<file path="config.mk">
export PLATFORM = ihp-sg13g2
export DESIGN_NAME = regfile_arbiter_flat
export DESIGN_NICKNAME = d
export VERILOG_FILES = /design/src/rtl/regfile_arbiter_pkg.sv /design/src/rtl/regfile_arbiter_if.sv /design/src/rtl/regfile_arbiter_rr_arbiter2.sv /design/src/rtl/regfile_arbiter.sv /design/src/flat_wrapper.sv
export SDC_FILE = /design/constraint.sdc
export NUM_CORES = 1
export LEC_CHECK = 0
export ABC_AREA = 1
export ABC_CLOCK_PERIOD_IN_PS = 1000
export BUFFER_PORTS_ARGS = -buffer_cell sg13g2_buf_2
export CAP_MARGIN = 20
export CORE_ASPECT_RATIO = 2
export CORE_MARGIN = 22
export CORE_UTILIZATION = 49
export DETAILED_ROUTE_END_ITERATION = 10
export PLACE_DENSITY = 0.79
export SYNTH_ARGS = -nofsm -noshare
export SYNTH_HDL_FRONTEND = slang
export SYNTH_HIERARCHICAL = 1
export SYNTH_SLANG_ARGS = --single-unit
</file>
<file path="constraint.sdc">
create_clock -name CLK -period 1 [get_ports CLK]
set_input_delay 0.1 -clock CLK [delete_from_list [all_inputs] [get_ports CLK]]
set_output_delay 0.1 -clock CLK [all_outputs]
set_load 0.05 [all_outputs]
</file>
<file path="src/rtl/regfile_arbiter_pkg.sv">
// Shared types and constants for the two-port register file arbiter.
// Optional REGFILE_ARB_CLEAR_EN adds the bulk-clear state.
package regfile_arb_pkg;

  localparam int unsigned DEFAULT_DATA_WIDTH = 16;
  localparam int unsigned DEFAULT_MEM_DEPTH  = 8;

  localparam int unsigned PORT0 = 0;
  localparam int unsigned PORT1 = 1;

`ifdef REGFILE_ARB_CLEAR_EN
  typedef enum logic [1:0] {StIdle, StAccess, StRwait, StClear} state_e;
`else
  typedef enum logic [1:0] {StIdle, StAccess, StRwait} state_e;
`endif

endpackage

</file>
<file path="src/rtl/regfile_arbiter_if.sv">
// Client-side bus of the register file arbiter: two request ports plus shared read data.
interface regfile_arbiter_if
  import regfile_arb_pkg::*;
#(
  parameter int unsigned DATA_WIDTH = DEFAULT_DATA_WIDTH,
  parameter int unsigned ADDR_WIDTH = $clog2(DEFAULT_MEM_DEPTH)
) ();

  logic                  REQ0;
  logic                  REQ1;
  logic                  WE0;
  logic                  WE1;
  logic [ADDR_WIDTH-1:0] ADDR0;
  logic [ADDR_WIDTH-1:0] ADDR1;
  logic [DATA_WIDTH-1:0] WDATA0;
  logic [DATA_WIDTH-1:0] WDATA1;
  logic                  GNT0;
  logic                  GNT1;
  logic                  WACK0;
  logic                  WACK1;
  logic                  RVALID0;
  logic                  RVALID1;
  logic [DATA_WIDTH-1:0] RDATA;

  // Clients drive requests; the arbiter answers.
  modport master (
    output REQ0, REQ1, WE0, WE1, ADDR0, ADDR1, WDATA0, WDATA1,
    input  GNT0, GNT1, WACK0, WACK1, RVALID0, RVALID1, RDATA
  );

  modport slave (
    input  REQ0, REQ1, WE0, WE1, ADDR0, ADDR1, WDATA0, WDATA1,
    output GNT0, GNT1, WACK0, WACK1, RVALID0, RVALID1, RDATA
  );

endinterface

</file>
<file path="src/rtl/regfile_arbiter_rr_arbiter2.sv">
// Two-way round-robin arbiter; the priority pointer flips to the loser on every load.
module rr_arbiter2
  import regfile_arb_pkg::*;
(
  input  logic       CLK,
  input  logic       RST,
  input  logic [1:0] REQ,
  input  logic       LOAD,
  output logic [1:0] WINNER
);

  // prio_q names the port that wins a tie.
  logic prio_q, prio_d;

  always_comb begin
    WINNER = 2'b00;
    unique case (REQ)
      2'b01:   WINNER = 2'b01;
      2'b10:   WINNER = 2'b10;
      2'b11:   WINNER = prio_q ? 2'b10 : 2'b01;
      default: WINNER = 2'b00;
    endcase
  end

  always_comb begin
    prio_d = prio_q;
    if (LOAD && (|REQ)) begin
      prio_d = WINNER[PORT0];
    end
  end

  always_ff @(posedge CLK) begin
    if (RST) begin
      prio_q <= 1'b0;
    end else begin
      prio_q <= prio_d;
    end
  end

endmodule

</file>
<file path="src/rtl/regfile_arbiter.sv">
// Shares one single-port register file between two clients, one transaction at a time.
// Define REGFILE_ARB_CLEAR_EN to add the CLR_REQ/CLR_DONE bulk-clear sequence.
module regfile_arbiter
  import regfile_arb_pkg::*;
#(
  parameter int unsigned  DATA_WIDTH = DEFAULT_DATA_WIDTH,
  parameter int unsigned  MEM_DEPTH  = DEFAULT_MEM_DEPTH,
  localparam int unsigned ADDR_WIDTH = $clog2(MEM_DEPTH)
) (
  input  logic                  CLK,
  input  logic                  RST,
  regfile_arbiter_if.slave      bus,
  output logic                  RF_WR_EN,
  output logic                  RF_RD_EN,
  output logic [ADDR_WIDTH-1:0] RF_ADDR,
  output logic [DATA_WIDTH-1:0] RF_WR_DATA,
  input  logic [DATA_WIDTH-1:0] RF_RD_DATA
`ifdef REGFILE_ARB_CLEAR_EN
  ,
  input  logic                  CLR_REQ,
  output logic                  CLR_DONE
`endif
);

  state_e                state_q, state_d;
  logic                  port_q, port_d;
  logic                  we_q, we_d;
  logic [1:0]            gnt_q, gnt_d;
  logic [1:0]            wack_q, wack_d;
  logic [1:0]            rvalid_q, rvalid_d;
  logic [DATA_WIDTH-1:0] rdata_q, rdata_d;
  logic                  rf_wr_en_q, rf_wr_en_d;
  logic                  rf_rd_en_q, rf_rd_en_d;
  logic [ADDR_WIDTH-1:0] rf_addr_q, rf_addr_d;
  logic [DATA_WIDTH-1:0] rf_wr_data_q, rf_wr_data_d;
`ifdef REGFILE_ARB_CLEAR_EN
  logic [ADDR_WIDTH-1:0] cnt_q, cnt_d;
  logic                  clr_done_q, clr_done_d;
`endif

  logic [1:0] req;
  logic [1:0] winner;
  logic       grant_load;

  assign req = {bus.REQ1, bus.REQ0};

  // A pending clear pre-empts client requests, so the pointer must not move then.
`ifdef REGFILE_ARB_CLEAR_EN
  assign grant_load = (state_q == StIdle) && (|req) && !CLR_REQ;
`else
  assign grant_load = (state_q == StIdle) && (|req);
`endif

  rr_arbiter2 u_rr_arbiter2 (
    .CLK    (CLK),
    .RST    (RST),
    .REQ    (req),
    .LOAD   (grant_load),
    .WINNER (winner)
  );

  always_comb begin
    state_d      = state_q;
    port_d       = port_q;
    we_d         = we_q;
    gnt_d        = 2'b00;
    wack_d       = 2'b00;
    rvalid_d     = 2'b00;
    rdata_d      = rdata_q;
    rf_wr_en_d   = 1'b0;
    rf_rd_en_d   = 1'b0;
    rf_addr_d    = rf_addr_q;
    rf_wr_data_d = rf_wr_data_q;
`ifdef REGFILE_ARB_CLEAR_EN
    cnt_d        = cnt_q;
    clr_done_d   = 1'b0;
`endif

    unique case (state_q)
      StIdle: begin
`ifdef REGFILE_ARB_CLEAR_EN
        if (CLR_REQ) begin
          state_d      = StClear;
          cnt_d        = '0;
          rf_wr_en_d   = 1'b1;
          rf_addr_d    = '0;
          rf_wr_data_d = '0;
        end else
`endif
        if (|req) begin
          state_d = StAccess;
          gnt_d   = winner;
          if (winner[PORT1]) begin
            port_d       = 1'b1;
            we_d         = bus.WE1;
            rf_addr_d    = bus.ADDR1;
            rf_wr_data_d = bus.WDATA1;
          end else begin
            port_d       = 1'b0;
            we_d         = bus.WE0;
            rf_addr_d    = bus.ADDR0;
            rf_wr_data_d = bus.WDATA0;
          end
          rf_wr_en_d = we_d;
          rf_rd_en_d = ~we_d;
        end
      end

      StAccess: begin
        if (we_q) begin
          wack_d[port_q] = 1'b1;
          state_d        = StIdle;
        end else begin
          state_d = StRwait;
        end
      end

      // Register file read data is valid one cycle after the read strobe.
      StRwait: begin
        rdata_d          = RF_RD_DATA;
        rvalid_d[port_q] = 1'b1;
        state_d          = StIdle;
      end

`ifdef REGFILE_ARB_CLEAR_EN
      StClear: begin
        if (cnt_q == ADDR_WIDTH'(MEM_DEPTH - 1)) begin
          clr_done_d = 1'b1;
          state_d    = StIdle;
        end else begin
          cnt_d        = cnt_q + 1'b1;
          rf_wr_en_d   = 1'b1;
          rf_addr_d    = cnt_q + 1'b1;
          rf_wr_data_d = '0;
        end
      end
`endif

      default: state_d = StIdle;
    endcase
  end

  always_ff @(posedge CLK) begin
    if (RST) begin
      state_q      <= StIdle;
      port_q       <= 1'b0;
      we_q         <= 1'b0;
      gnt_q        <= 2'b00;
      wack_q       <= 2'b00;
      rvalid_q     <= 2'b00;
      rdata_q      <= '0;
      rf_wr_en_q   <= 1'b0;
      rf_rd_en_q   <= 1'b0;
      rf_addr_q    <= '0;
      rf_wr_data_q <= '0;
`ifdef REGFILE_ARB_CLEAR_EN
      cnt_q        <= '0;
      clr_done_q   <= 1'b0;
`endif
    end else begin
      state_q      <= state_d;
      port_q       <= port_d;
      we_q         <= we_d;
      gnt_q        <= gnt_d;
      wack_q       <= wack_d;
      rvalid_q     <= rvalid_d;
      rdata_q      <= rdata_d;
      rf_wr_en_q   <= rf_wr_en_d;
      rf_rd_en_q   <= rf_rd_en_d;
      rf_addr_q    <= rf_addr_d;
      rf_wr_data_q <= rf_wr_data_d;
`ifdef REGFILE_ARB_CLEAR_EN
      cnt_q        <= cnt_d;
      clr_done_q   <= clr_done_d;
`endif
    end
  end

  assign bus.GNT0    = gnt_q[PORT0];
  assign bus.GNT1    = gnt_q[PORT1];
  assign bus.WACK0   = wack_q[PORT0];
  assign bus.WACK1   = wack_q[PORT1];
  assign bus.RVALID0 = rvalid_q[PORT0];
  assign bus.RVALID1 = rvalid_q[PORT1];
  assign bus.RDATA   = rdata_q;
  assign RF_WR_EN    = rf_wr_en_q;
  assign RF_RD_EN    = rf_rd_en_q;
  assign RF_ADDR     = rf_addr_q;
  assign RF_WR_DATA  = rf_wr_data_q;
`ifdef REGFILE_ARB_CLEAR_EN
  assign CLR_DONE    = clr_done_q;
`endif

endmodule
</file>
<file path="src/flat_wrapper.sv">
// flat-port wrapper written by rule: the top's interface ports become plain ports
module regfile_arbiter_flat import regfile_arb_pkg::*;
#(
  parameter int unsigned  DATA_WIDTH = DEFAULT_DATA_WIDTH,
  parameter int unsigned  MEM_DEPTH  = DEFAULT_MEM_DEPTH,
  localparam int unsigned ADDR_WIDTH = $clog2(MEM_DEPTH)
)
  (CLK, RST, RF_WR_EN, RF_RD_EN, RF_ADDR, RF_WR_DATA, RF_RD_DATA, bus_REQ0, bus_REQ1, bus_WE0, bus_WE1, bus_ADDR0, bus_ADDR1, bus_WDATA0, bus_WDATA1, bus_GNT0, bus_GNT1, bus_WACK0, bus_WACK1, bus_RVALID0, bus_RVALID1, bus_RDATA);
  regfile_arbiter_if #(.DATA_WIDTH(DATA_WIDTH)) bus_i ();
  input  logic CLK;
  input  logic RST;
  output logic RF_WR_EN;
  output logic RF_RD_EN;
  output logic [ADDR_WIDTH-1:0] RF_ADDR;
  output logic [DATA_WIDTH-1:0] RF_WR_DATA;
  input  logic [DATA_WIDTH-1:0] RF_RD_DATA;
  input wire logic [$bits(bus_i.REQ0)-1:0] bus_REQ0;
  input wire logic [$bits(bus_i.REQ1)-1:0] bus_REQ1;
  input wire logic [$bits(bus_i.WE0)-1:0] bus_WE0;
  input wire logic [$bits(bus_i.WE1)-1:0] bus_WE1;
  input wire logic [$bits(bus_i.ADDR0)-1:0] bus_ADDR0;
  input wire logic [$bits(bus_i.ADDR1)-1:0] bus_ADDR1;
  input wire logic [$bits(bus_i.WDATA0)-1:0] bus_WDATA0;
  input wire logic [$bits(bus_i.WDATA1)-1:0] bus_WDATA1;
  output wire logic [$bits(bus_i.GNT0)-1:0] bus_GNT0;
  output wire logic [$bits(bus_i.GNT1)-1:0] bus_GNT1;
  output wire logic [$bits(bus_i.WACK0)-1:0] bus_WACK0;
  output wire logic [$bits(bus_i.WACK1)-1:0] bus_WACK1;
  output wire logic [$bits(bus_i.RVALID0)-1:0] bus_RVALID0;
  output wire logic [$bits(bus_i.RVALID1)-1:0] bus_RVALID1;
  output wire logic [$bits(bus_i.RDATA)-1:0] bus_RDATA;
  assign bus_i.REQ0 = bus_REQ0;
  assign bus_i.REQ1 = bus_REQ1;
  assign bus_i.WE0 = bus_WE0;
  assign bus_i.WE1 = bus_WE1;
  assign bus_i.ADDR0 = bus_ADDR0;
  assign bus_i.ADDR1 = bus_ADDR1;
  assign bus_i.WDATA0 = bus_WDATA0;
  assign bus_i.WDATA1 = bus_WDATA1;
  assign bus_GNT0 = bus_i.GNT0;
  assign bus_GNT1 = bus_i.GNT1;
  assign bus_WACK0 = bus_i.WACK0;
  assign bus_WACK1 = bus_i.WACK1;
  assign bus_RVALID0 = bus_i.RVALID0;
  assign bus_RVALID1 = bus_i.RVALID1;
  assign bus_RDATA = bus_i.RDATA;
  regfile_arbiter #(.DATA_WIDTH(DATA_WIDTH), .MEM_DEPTH(MEM_DEPTH)) u_core (.CLK(CLK), .RST(RST), .bus(bus_i), .RF_WR_EN(RF_WR_EN), .RF_RD_EN(RF_RD_EN), .RF_ADDR(RF_ADDR), .RF_WR_DATA(RF_WR_DATA), .RF_RD_DATA(RF_RD_DATA));
endmodule
</file>
==> metrics.txt, run 1 <==
# TYPE chip_impl_metric gauge
chip_impl_metric{name="globalRoutemetal2Util",unit="%"} 21.45
chip_impl_metric{name="detail_route.first_pass.iterations",unit=""} 4
chip_impl_metric{name="final_min_period_over_clock_period",unit="%"} 93.58
chip_impl_metric{name="crit_path_max_incr_delay",unit="ps"} 210
chip_impl_metric{name="power.static_leakage",unit="nW"} 191.0
chip_impl_info{name="run_status",value="finished, final reports clean"} 1
chip_impl_info{name="top_usage_layer",value="Metal2"} 1
chip_impl_info{name="synthDominantAreaCellType",value="sg13g2_dfrbpq_1"} 1
chip_impl_info{name="rsz0062_at_grt",value="false"} 1
chip_impl_metric{name="critPathRequiredTime",unit="ps"} 1110
chip_impl_metric{name="syn_avg_cell_area",unit="um^2"} 15.36
chip_impl_metric{name="setup-tns-final",unit="ps"} 0
chip_impl_metric{name="die-width",unit="um"} 109.5
chip_impl_metric{name="maxSlewViolCount",unit=""} 0
chip_impl_info{name="mostFrequentLayoutCells",value="sg13g2_buf_2 (112), sg13g2_nand2_1 (88), sg13g2_tiehi (48)"} 1
chip_impl_metric{name="sequential_cell_area",unit="um^2"} 2353
chip_impl_metric{name="track_usage",unit="%"} 7.277
chip_impl_metric{name="well_tap_count",unit=""} 0
chip_impl_metric{name="final.setup_skew",unit="ps"} 2.908
chip_impl_metric{name="synthCells",unit=""} 274
chip_impl_metric{name="drive_gt1_share",unit="%"} 32.43
chip_impl_metric{name="clock_sinks",unit=""} 48
chip_impl_metric{name="hold-worst-slack",unit="ps"} 48.18
chip_impl_metric{name="metal4_usage",unit="%"} 0
chip_impl_info{name="cp_cell_sequence",value="inv_4 -> a21oi_2 -> buf_8 -> buf_2 -> nand2_1 -> nand2_1 -> nand3_1 -> nand2_1"} 1
chip_impl_metric{name="clockBufferDepth",unit=""} 2
chip_impl_metric{name="cts_hold_repair.buffers",unit=""} 0
chip_impl_metric{name="tightest_slew",unit="ps"} 179.3
chip_impl_metric{name="detailroute.via_count",unit=""} 2170
chip_impl_metric{name="timing.final.crit_period",unit="ps"} 935.8
chip_impl_metric{name="yosysWarnings",unit=""} 5
chip_impl_metric{name="netlist_area",unit="um^2"} 4208
chip_impl_metric{name="cts_buffers",unit=""} 9
chip_impl_metric{name="largest_net_degree_at_the_start_of_global_routing",unit=""} 9
chip_impl_info{name="cp-end-kind",value="register"} 1
chip_impl_metric{name="port_buf_inserts",unit=""} 102
chip_impl_metric{name="post-synth-top-area-fraction",unit="%"} 55.89
chip_impl_metric{name="grt_pass1_wl",unit="um"} 14770
chip_impl_metric{name="routed-wl-metal3",unit="um"} 3644
chip_impl_metric{name="max-vdd-ir-drop",unit="mV"} 6.658
chip_impl_metric{name="max_cap_viol_count",unit=""} 0
chip_impl_metric{name="drt_iter0_drcs",unit=""} 84
chip_impl_metric{name="post-dp-hpwl",unit="um"} 8245
chip_impl_metric{name="htree_num_levels",unit=""} 3
chip_impl_metric{name="viasPerCell",unit=""} 4.887
chip_impl_info{name="timing.critical_path.slowest_stage_cell",value="sg13g2_dfrbpq_2"} 1
chip_impl_metric{name="total_power",unit="mW"} 4.242
chip_impl_metric{name="worstPathArrival",unit="ps"} 1050
chip_impl_metric{name="gr-usage-metal3",unit="%"} 9.337
chip_impl_metric{name="floorplan.initialDensity",unit="%"} 50.15
chip_impl_metric{name="overall_routed_net_length",unit="um"} 9874
chip_impl_metric{name="routed_wire_length_per_instance",unit="um"} 22.24
chip_impl_metric{name="detail_route.drc_violations",unit=""} 0
chip_impl_info{name="final_common_cell",value="sg13g2_buf_2"} 1
chip_impl_metric{name="coreArea",unit="um^2"} 8390
chip_impl_metric{name="number_of_antenna_violations_at_the_first_check_in_global_routing",unit=""} 0
chip_impl_metric{name="largest_fanout_of_any_net_on_the_critical_path",unit=""} 4
chip_impl_metric{name="finalHoldViolations",unit=""} 0
chip_impl_metric{name="gp_congestion",unit=""} 0.5407
chip_impl_metric{name="setup_viol",unit=""} 0
chip_impl_metric{name="globalRouteOverflowTotal",unit=""} 0
chip_impl_metric{name="design.portCount",unit=""} 103
chip_impl_metric{name="number_of_max_fanout_violations_in_the_final_report",unit=""} 0
chip_impl_metric{name="ant_nets",unit=""} 0
chip_impl_metric{name="nNetsFinal",unit=""} 506
chip_impl_metric{name="clk_pin_slew_worst_paths",unit="ps"} 50
chip_impl_metric{name="achievable-frequency",unit="MHz"} 1069
chip_impl_info{name="worstSetupStartpointType",value="register"} 1
chip_impl_info{name="cts.root.buffer_cell",value="sg13g2_buf_4"} 1
chip_impl_metric{name="ys_types",unit=""} 19
chip_impl_info{name="clock_tree_from_tritoncts",value="built"} 1
chip_impl_info{name="setup_cp_type",value="register to register"} 1
chip_impl_metric{name="wl_metal2",unit="um"} 6173
chip_impl_metric{name="flow.area_growth_from_synthesis",unit="%"} 36.18
chip_impl_metric{name="metal4RoutedLength",unit="um"} 55
chip_impl_metric{name="row_count",unit=""} 34
chip_impl_metric{name="filler_cell_count",unit=""} 460
chip_impl_metric{name="multiInputGateArea",unit="um^2"} 1586
chip_impl_info{name="worstHoldPathType",value="input pin to register"} 1
chip_impl_metric{name="synth_seq_cells",unit=""} 48
chip_impl_metric{name="worst_skew_pair.late_latency",unit="ps"} 220
chip_impl_info{name="netlist_top_cells_area",value="sg13g2_dfrbpq_1 (56%), sg13g2_nand2_1 (15%), sg13g2_nand3_1 (9.1%), sg13g2_nor2_1 (4.7%), sg13g2_o21ai_1 (3.4%)"} 1
chip_impl_metric{name="diodes",unit=""} 0
chip_impl_metric{name="r2r_slack",unit="ps"} 60
chip_impl_metric{name="timing.max_slew.rel_slack",unit="%"} 92.85
chip_impl_metric{name="ys_seq_area_share",unit="%"} 55.89
chip_impl_info{name="cp_common_cell",value="sg13g2_nand2_1"} 1
chip_impl_metric{name="areal_power_density_over_the_cells",unit="nW/um^2"} 740.4
chip_impl_metric{name="via_count_of_the_first_global_routing_pass",unit=""} 2115
chip_impl_metric{name="die_area",unit="um^2"} 19170
chip_impl_metric{name="chip_height",unit="um"} 175.1
==> sequential cells by signal (all words and copies together) (netlist names) <==
register,count
u_core/RF_WR_DATA,16
u_core/bus.RDATA,16
u_core/RF_ADDR,3
u_core/gnt_q,2
u_core/rvalid_q,2
u_core/state_q,2
u_core/wack_q,2
u_core/RF_RD_EN,1
u_core/RF_WR_EN,1
u_core/port_q,1
u_core/u_rr_arbiter2/prio_q,1
u_core/we_q,1
==> synthesized netlist by cell type <==
cell	instances
sg13g2_inv_1	11
sg13g2_o21ai_1	16
sg13g2_nor2b_1	1
sg13g2_nand3_1	42
sg13g2_nor3_2	2
sg13g2_nor4_1	2
sg13g2_nand2_1	88
sg13g2_dfrbpq_1	48
sg13g2_a21oi_1	3
sg13g2_buf_2	7
sg13g2_nor2_2	10
sg13g2_buf_8	2
sg13g2_inv_4	3
sg13g2_tiehi	2
sg13g2_inv_2	1
sg13g2_nand4_1	1
sg13g2_nor2_1	27
sg13g2_buf_1	7
sg13g2_nor3_1	1
==> final cells by class <==
| type | instances | share of cell area (%) |
|---|---|---|
| repair buffers | 131 | 21.12 |
| inverters | 15 | 1.773 |
| clock buffers | 9 | 2.280 |
| tie cells | 48 | 6.080 |
| multi-input cells | 193 | 27.68 |
| flip-flops and latches | 48 | 41.07 |
==> routing by layer <==
layer | part of all wire, % | vias up
Metal5 | 0 | -
Metal4 | 0.56 | 0
Metal3 | 37 | 21
Metal2 | 63 | 940
Metal1 | - | 1209
==> per-stage QoR <==
step	instance area, um^2	cells	util (%)	setup WS [ps]
detailed placement	5559	434	66.26	6.188
floorplan	4541	320	-	163.2
global route	5730	444	68.30	0.8045
CTS	5692	443	67.84	19.11
finish	5730	444	68.30	64.19
global placement	5559	434	66.26	50.90
==> worst max-delay path: cells and delay by family, from the launching register on <==
family	cells	cell delay, ps
DFF	1	210
AOI/OAI and AO/OA	1	120
and+or+nand+nor	4	270
buffers and inverters	3	220
==> power breakdown <==
part | internal [mW] | switching, mW | total, mW
clock | 0.331 | 0.397 | 0.728
combinational | 0.239 | 0.464 | 0.704
sequential | 2.76 | 0.0462 | 2.81
==> cell families (layout without fill, tap and decap cells) <==
family                 after synthesis  count (layout)  share of synthesized area, %
AND/OR/NAND/NOR                    174             174                         33.46
flip-flops                          48              48                         55.89
buffers and inverters               31             155                         6.210
AO/OA/AOI/OAI                       19              19                         4.097
other                                2              48                        0.3450
==> path summary, 6_finish.rpt <==
kind	from	to	cells after the start
min reg2reg	u_core/we_q$_SDFFE_PP0P_	u_core/state_q[1]$_SDFFE_PP0P_	1
max reg2reg	u_core/u_rr_arbiter2/prio_q$_SDFFE_PP0P_	u_core/RF_WR_DATA[14]$_SDFFE_PP0P_	8
min	RF_RD_DATA[11]	u_core/bus.RDATA[11]$_SDFFE_PP0P_	3
max	u_core/u_rr_arbiter2/prio_q$_SDFFE_PP0P_	u_core/RF_WR_DATA[14]$_SDFFE_PP0P_	8
==> timing repair <==
action | CTS | global route
gates resized for setup | 1 | 6
hold endpoints to repair | 0 | 0
setup endpoints to repair | 1 | 21
setup buffers | 0 | 1
pin swaps | 0 | 1
(Power assumes the default switching activity.)
==> run 2, diff against run 1 <==
--- a/config.mk
+++ b/config.mk
@@ -13,6 +13,8 @@
 export CORE_MARGIN = 22
 export CORE_UTILIZATION = 49
 export DETAILED_ROUTE_END_ITERATION = 10
+export GPL_TIMING_DRIVEN = 0
+export HOLD_SLACK_MARGIN = 0.02
 export PLACE_DENSITY = 0.79
 export SYNTH_ARGS = -nofsm -noshare
 export SYNTH_HDL_FRONTEND = slang
==> run 2 against run 1 <==
Die area unchanged; largest power group unchanged; wire length increased by 6.6%; cell area increased by 4.5%; register-to-register slack worse by 20 ps; flip-flop and latch count is the same; via count increased by 2.0%; first-iteration DRC count rose by 51%; largest cell class unchanged; critical endpoint unchanged; highest routed layer unchanged.
==> metrics.txt, run 2 (synthesis gave the netlist of run 1 again) <==
# TYPE chip_impl_metric gauge
chip_impl_metric{name="detail_route.drc_violations",unit=""} 0
chip_impl_metric{name="clk_pin_slew_worst_paths",unit="ps"} 50
chip_impl_metric{name="areal_power_density_over_the_cells",unit="nW/um^2"} 719.6
chip_impl_metric{name="largest_fanout_of_any_net_on_the_critical_path",unit=""} 8
chip_impl_info{name="endpoint",value="u_core/RF_WR_DATA[14]$_SDFFE_PP0P_"} 1
chip_impl_metric{name="viasPerCell",unit=""} 4.853
chip_impl_metric{name="coreArea",unit="um^2"} 8390
chip_impl_metric{name="floorplan.initialDensity",unit="%"} 50.15
chip_impl_metric{name="diodes",unit=""} 0
chip_impl_info{name="mostFrequentLayoutCells",value="sg13g2_buf_2 (114), sg13g2_nand2_1 (84), sg13g2_tiehi (48)"} 1
chip_impl_metric{name="total_power",unit="mW"} 4.309
chip_impl_metric{name="final.setup_skew",unit="ps"} 4.049
chip_impl_metric{name="finalHoldViolations",unit=""} 0
chip_impl_metric{name="worstRegToRegCells",unit=""} 8
chip_impl_info{name="regToRegStartpoint",value="u_core/u_rr_arbiter2/prio_q$_SDFFE_PP0P_"} 1
chip_impl_metric{name="critPathRequiredTime",unit="ps"} 1110
chip_impl_info{name="worstSetupStartpointType",value="register"} 1
chip_impl_info{name="cp-end-kind",value="register"} 1
chip_impl_metric{name="via_count_of_the_first_global_routing_pass",unit=""} 2218
chip_impl_metric{name="detail_route.first_pass.iterations",unit=""} 4
chip_impl_metric{name="timing.max_slew.rel_slack",unit="%"} 92.59
chip_impl_metric{name="clock_sinks",unit=""} 48
chip_impl_metric{name="globalRouteOverflowTotal",unit=""} 0
chip_impl_info{name="worst_r2r_endpoint",value="u_core/RF_WR_DATA[14]$_SDFFE_PP0P_"} 1
chip_impl_info{name="final_common_cell",value="sg13g2_buf_2"} 1
chip_impl_metric{name="design.portCount",unit=""} 103
chip_impl_metric{name="largest_net_degree_at_the_start_of_global_routing",unit=""} 9
chip_impl_metric{name="port_buf_inserts",unit=""} 102
chip_impl_info{name="cts.root.buffer_cell",value="sg13g2_buf_4"} 1
chip_impl_metric{name="achievable-frequency",unit="MHz"} 1047
chip_impl_metric{name="htree_num_levels",unit=""} 3
chip_impl_metric{name="number_of_antenna_violations_at_the_first_check_in_global_routing",unit=""} 0
chip_impl_metric{name="row_count",unit=""} 34
chip_impl_metric{name="track_usage",unit="%"} 7.650
chip_impl_metric{name="routed_wire_length_per_instance",unit="um"} 23.07
chip_impl_info{name="clock_tree_from_tritoncts",value="built"} 1
chip_impl_metric{name="timing.critical_path.depth",unit=""} 8
chip_impl_metric{name="gp_congestion",unit=""} 0.5433
chip_impl_metric{name="maxSlewViolCount",unit=""} 0
chip_impl_info{name="cp_common_cell",value="sg13g2_nand2_1"} 1
chip_impl_metric{name="timing.final.crit_period",unit="ps"} 955.5
chip_impl_metric{name="final_min_period_over_clock_period",unit="%"} 95.55
chip_impl_info{name="cpLargestDelayFamily",value="simple AND/OR/NAND/NOR gates"} 1
chip_impl_metric{name="max-vdd-ir-drop",unit="mV"} 5.042
chip_impl_metric{name="wl_metal2",unit="um"} 6651
chip_impl_metric{name="well_tap_count",unit=""} 0
chip_impl_info{name="cp_cell_sequence",value="inv_4 -> a21oi_2 -> buf_2 -> buf_8 -> nand2_1 -> nand2_1 -> nand3_1 -> nand2_1"} 1
chip_impl_info{name="run_status",value="finished, final reports clean"} 1
chip_impl_metric{name="max_cap_viol_count",unit=""} 0
chip_impl_metric{name="drive_gt1_share",unit="%"} 35.09
chip_impl_info{name="timing.critical_path.slowest_stage_cell",value="sg13g2_dfrbpq_2"} 1
chip_impl_metric{name="die_area",unit="um^2"} 19170
chip_impl_metric{name="crit_path_max_incr_delay",unit="ps"} 210
chip_impl_metric{name="r2r_slack",unit="ps"} 40
chip_impl_metric{name="drt_iter0_drcs",unit=""} 127
chip_impl_metric{name="number_of_max_fanout_violations_in_the_final_report",unit=""} 0
chip_impl_metric{name="power.static_leakage",unit="nW"} 179.3
chip_impl_info{name="rsz0062_at_grt",value="true"} 1
chip_impl_metric{name="routed-wl-metal3",unit="um"} 3678
chip_impl_metric{name="tightest_slew",unit="ps"} 185.9
chip_impl_metric{name="chip_height",unit="um"} 175.1
chip_impl_info{name="worstHoldPathType",value="input pin to register"} 1
chip_impl_metric{name="place_inst",unit=""} 440
chip_impl_metric{name="clockBufferDepth",unit=""} 2
chip_impl_metric{name="post-dp-hpwl",unit="um"} 8824
chip_impl_metric{name="flow.area_growth_from_synthesis",unit="%"} 42.30
chip_impl_metric{name="grt_pass1_wl",unit="um"} 15650
chip_impl_metric{name="setup_viol",unit=""} 0
chip_impl_metric{name="nNetsFinal",unit=""} 518
chip_impl_info{name="setup_cp_type",value="register to register"} 1
chip_impl_metric{name="detailroute.via_count",unit=""} 2213
chip_impl_metric{name="worst_skew_pair.late_latency",unit="ps"} 220
chip_impl_metric{name="ant_nets",unit=""} 0
chip_impl_metric{name="metal4RoutedLength",unit="um"} 192
chip_impl_metric{name="post_layout_nonfiller_instances",unit=""} 456
chip_impl_info{name="worst_setup_path_startpoint",value="u_core/u_rr_arbiter2/prio_q$_SDFFE_PP0P_"} 1
chip_impl_metric{name="cts_buffers",unit=""} 9
chip_impl_metric{name="die-width",unit="um"} 109.5
chip_impl_metric{name="overall_routed_net_length",unit="um"} 10520
chip_impl_metric{name="worstPathArrival",unit="ps"} 1060
chip_impl_metric{name="path_buf_inv",unit=""} 3
-- run 2: what timing repair did --
action	in CTS	in global routing
hold buffers	0	0
setup endpoints to repair	31	29
resized for setup	16	25
setup buffers	3	6
pin swaps	1	3
-- run 2: through the flow --
stage	hold slack [ps]	setup slack, ps	util (%)	TNS, ps	area, um^2
after global placement	280.4	-51.31	65.16	-435.5	5467
after floorplan	152.7	163.2	-	0	4541
final	51.10	44.46	71.37	0	5988
after detailed placement	282.7	-226.0	66.72	-4424	5597
after CTS	40.23	0.3897	69.14	0	5801
after global routing	30.66	-22.53	71.37	-71.30	5988
-- run 2: per-layer routing --
metal / GRT usage (%) / vias up / share of wire, %
Metal5: 0 / - / 0
Metal4: 0 / 0 / 1.8
Metal3: 9.448 / 43 / 35
Metal2: 23.05 / 933 / 63
Metal1: - / 1237 / -
-- run 2: area by class of cell --
| cell class | instances | area [um^2] |
|---|---|---|
| Buffer | 16 | 210.5 |
| Multi-Input combinational cell | 193 | 1600 |
| Sequential cell | 48 | 2355 |
| Tie cell | 48 | 348.4 |
| Fill cell | 449 | 2402 |
| Inverter | 15 | 101.6 |
| Clock buffer | 9 | 130.6 |
| Timing Repair Buffer | 127 | 1241 |
-- run 2: how the worst min path moves through the flow --
stage / start / end / depth (start not counted)
final: RF_RD_DATA[11] / u_core/bus.RDATA[11]$_SDFFE_PP0P_ / 3
after global routing: RF_RD_DATA[11] / u_core/bus.RDATA[11]$_SDFFE_PP0P_ / 3
after CTS: RF_RD_DATA[9] / u_core/bus.RDATA[9]$_SDFFE_PP0P_ / 3
after detailed placement: RF_RD_DATA[9] / u_core/bus.RDATA[9]$_SDFFE_PP0P_ / 3
after global placement: RF_RD_DATA[8] / u_core/bus.RDATA[8]$_SDFFE_PP0P_ / 3
after floorplan: RST / u_core/u_rr_arbiter2/prio_q$_SDFFE_PP0P_ / 1
-- run 2: worst min-delay path, stage by stage --
cell	delay (ps)
sg13g2_buf_2	60
sg13g2_nor2_2	50
sg13g2_nor2_1	30
-- run 2: power breakdown --
| group | internal (mW) | switching [mW] |
|---|---|---|
| clock | 0.331 | 0.384 |
| combinational | 0.292 | 0.488 |
| sequential | 2.77 | 0.0472 |
| total | 3.39 | 0.919 |
==> run 3, diff against run 2 <==
--- a/config.mk
+++ b/config.mk
@@ -8,7 +8,6 @@
 export ABC_AREA = 1
 export ABC_CLOCK_PERIOD_IN_PS = 1000
 export BUFFER_PORTS_ARGS = -buffer_cell sg13g2_buf_2
-export CAP_MARGIN = 20
 export CORE_ASPECT_RATIO = 2
 export CORE_MARGIN = 22
 export CORE_UTILIZATION = 49
@@ -16,6 +15,7 @@
 export GPL_TIMING_DRIVEN = 0
 export HOLD_SLACK_MARGIN = 0.02
 export PLACE_DENSITY = 0.79
+export SETUP_SLACK_MARGIN = 0.2
 export SYNTH_ARGS = -nofsm -noshare
 export SYNTH_HDL_FRONTEND = slang
 export SYNTH_HIERARCHICAL = 1
==> run 3 against run 2 <==
Die area unchanged; via count up 11%; clock-buffer cell count unchanged; fmax down 1.2%; clock power up 3.2%; sequential power about the same; worst hold slack worse by 3.1 ps; critical path depth up 1; wire length up 14%; largest cell class unchanged; first-iteration DRC count up 26%; clock skew down 0.78 ps; non-clock buffer count up 11.
==> metrics.txt, run 3 (synthesis gave the netlist of run 1 again) <==
# TYPE chip_impl_metric gauge
chip_impl_info{name="final_common_cell",value="sg13g2_buf_2"} 1
chip_impl_metric{name="place_inst",unit=""} 440
chip_impl_metric{name="final_min_period_over_clock_period",unit="%"} 96.75
chip_impl_metric{name="worstPathArrival",unit="ps"} 1070
chip_impl_metric{name="largest_net_degree_at_the_start_of_global_routing",unit=""} 9
chip_impl_metric{name="viasPerCell",unit=""} 5.253
chip_impl_metric{name="clock_sinks",unit=""} 48
chip_impl_metric{name="port_buf_inserts",unit=""} 102
chip_impl_metric{name="gp_congestion",unit=""} 0.5690
chip_impl_metric{name="detailed_place.area",unit="um^2"} 5608
chip_impl_metric{name="drive_gt1_share",unit="%"} 45.61
chip_impl_info{name="worstSetupStartpointType",value="register"} 1
chip_impl_metric{name="number_of_max_fanout_violations_in_the_final_report",unit=""} 0
chip_impl_metric{name="achievable-frequency",unit="MHz"} 1034
chip_impl_metric{name="maxSlewViolCount",unit=""} 0
chip_impl_info{name="cp-end-kind",value="register"} 1
chip_impl_metric{name="critPathRequiredTime",unit="ps"} 1100
chip_impl_metric{name="clockBufferDepth",unit=""} 2
chip_impl_metric{name="design.portCount",unit=""} 103
chip_impl_metric{name="htree_num_levels",unit=""} 3
chip_impl_metric{name="post_layout_nonfiller_instances",unit=""} 467
chip_impl_metric{name="via_count_of_the_first_global_routing_pass",unit=""} 2229
chip_impl_metric{name="r2r_slack",unit="ps"} 30
chip_impl_metric{name="detail_route.first_pass.iterations",unit=""} 4
chip_impl_metric{name="routed_wire_length_per_instance",unit="um"} 25.73
chip_impl_metric{name="overall_routed_net_length",unit="um"} 12010
chip_impl_metric{name="detailroute.via_count",unit=""} 2453
chip_impl_metric{name="power.static_leakage",unit="nW"} 166.3
chip_impl_metric{name="hold-worst-slack",unit="ps"} 47.97
chip_impl_info{name="mostFrequentLayoutCells",value="sg13g2_buf_2 (114), sg13g2_nand2_1 (53), sg13g2_tiehi (48)"} 1
chip_impl_metric{name="gr-usage-metal3",unit="%"} 9.560
chip_impl_metric{name="setup_viol",unit=""} 0
chip_impl_metric{name="finalHoldViolations",unit=""} 0
chip_impl_metric{name="cts_hold_repair.buffers",unit=""} 0
chip_impl_metric{name="post-route-cell-area",unit="um^2"} 6535
chip_impl_metric{name="number_of_antenna_violations_at_the_first_check_in_global_routing",unit=""} 0
chip_impl_metric{name="floorplan.initialDensity",unit="%"} 50.15
chip_impl_info{name="setup_cp_type",value="register to register"} 1
chip_impl_metric{name="filler_cell_count",unit=""} 384
chip_impl_info{name="cts.root.buffer_cell",value="sg13g2_buf_4"} 1
chip_impl_metric{name="total_power",unit="mW"} 4.489
chip_impl_metric{name="setup-tns-final",unit="ps"} 0
chip_impl_metric{name="worst_skew_pair.late_latency",unit="ps"} 220
chip_impl_metric{name="track_usage",unit="%"} 8.427
chip_impl_metric{name="well_tap_count",unit=""} 0
chip_impl_metric{name="globalRouteOverflowTotal",unit=""} 0
chip_impl_metric{name="timing.final.crit_period",unit="ps"} 967.5
chip_impl_metric{name="diodes",unit=""} 0
chip_impl_metric{name="nNetsFinal",unit=""} 529
chip_impl_metric{name="largest_fanout_of_any_net_on_the_critical_path",unit=""} 8
chip_impl_metric{name="die_area",unit="um^2"} 19170
chip_impl_metric{name="max_cap_viol_count",unit=""} 0
chip_impl_metric{name="metal4_usage",unit="%"} 0.1520
chip_impl_metric{name="areal_power_density_over_the_cells",unit="nW/um^2"} 686.8
chip_impl_metric{name="max-vdd-ir-drop",unit="mV"} 11.71
chip_impl_metric{name="coreArea",unit="um^2"} 8390
chip_impl_metric{name="row_count",unit=""} 34
chip_impl_metric{name="final.setup_skew",unit="ps"} 3.270
chip_impl_info{name="run_status",value="finished, final reports clean"} 1
chip_impl_metric{name="clk_pin_slew_worst_paths",unit="ps"} 50
chip_impl_metric{name="drt_iter0_drcs",unit=""} 160
chip_impl_metric{name="post-dp-hpwl",unit="um"} 9036
chip_impl_info{name="rsz0062_at_grt",value="true"} 1
chip_impl_info{name="clock_tree_from_tritoncts",value="built"} 1
chip_impl_metric{name="ant_nets",unit=""} 0
chip_impl_metric{name="detail_route.drc_violations",unit=""} 0
chip_impl_metric{name="chip_height",unit="um"} 175.1
chip_impl_info{name="top_usage_layer",value="Metal2"} 1
chip_impl_metric{name="cts_buffers",unit=""} 9
chip_impl_metric{name="flow.area_growth_from_synthesis",unit="%"} 55.33
chip_impl_metric{name="timing.max_slew.rel_slack",unit="%"} 91.95
chip_impl_metric{name="tightest_slew",unit="ps"} 201.8
chip_impl_info{name="worstHoldPathType",value="input pin to register"} 1
chip_impl_metric{name="die-width",unit="um"} 109.5
chip_impl_metric{name="globalRoutemetal2Util",unit="%"} 26.39
chip_impl_metric{name="grt_pass1_wl",unit="um"} 16860
[run 3: changes by cell type in the layout (fill, tap and decap cells not counted), sizes merged]
cell  change
buf      +11
[run 3: path summary, 6_finish.rpt]
kind                                       startpoint                                to  cells after the start
max          u_core/u_rr_arbiter2/prio_q$_SDFFE_PP0P_          u_core/we_q$_SDFFE_PP0P_                      9
min                                     RF_RD_DATA[6]  u_core/bus.RDATA[6]$_SDFFE_PP0P_                      3
max reg2reg  u_core/u_rr_arbiter2/prio_q$_SDFFE_PP0P_          u_core/we_q$_SDFFE_PP0P_                      9
min reg2reg            u_core/RF_ADDR[0]$_SDFFE_PP0P_    u_core/RF_ADDR[0]$_SDFFE_PP0P_                      2
[run 3: cell type report]
class	count	area [um^2]	share of cell area [%]
clock buffers	9	130.6	1.999
flip-flops and latches	48	2357	36.06
tie cells	48	348.4	5.330
plain buffers	16	232.2	3.554
repair buffers	138	1611	24.65
multi-input cells	193	1755	26.85
inverters	15	101.6	1.555
[run 3: timing repair]
| action | 4_1_cts | 5_1_grt |
|---|---|---|
| gates resized for setup | 71 | 37 |
| endpoints found under the setup margin | 42 | 45 |
| cloned | 0 | 0 |
| setup buffers | 14 | 4 |
| hold endpoints to repair | 0 | 0 |
| pin swaps | 17 | 24 |
[run 3: routing by layer]
metal / vias up / routed length (um)
Metal3: 106 / 3975
Metal2: 1084 / 7346
Metal4: 5 / 672
Metal1: 1258 / -
Metal5: - / 19
[run 3: critical path: stages (launching register included)]
cell	delay (ps)
sg13g2_dfrbpq_2	200
sg13g2_inv_4	30
sg13g2_a21oi_2	90
sg13g2_inv_2	70
sg13g2_buf_8	90
sg13g2_buf_16	70
sg13g2_nand2_2	50
sg13g2_nand2_2	40
sg13g2_nand3_1	150
sg13g2_nand2_1	70
[run 3: stage by stage]
step / worst slack, ps / utilization [%]
floorplan: 227.7 / -
global placement: 64.05 / 65.29
detailed placement: -225.6 / 66.85
CTS: 69.50 / 75.17
global route: -22.06 / 77.90
finish: 32.53 / 77.90
[run 3: power by group]
group          switching, mW  internal [mW]  total [mW]
Combinational          0.550          0.387       0.938
Sequential            0.0472           2.77        2.81
Clock                  0.406          0.331       0.738
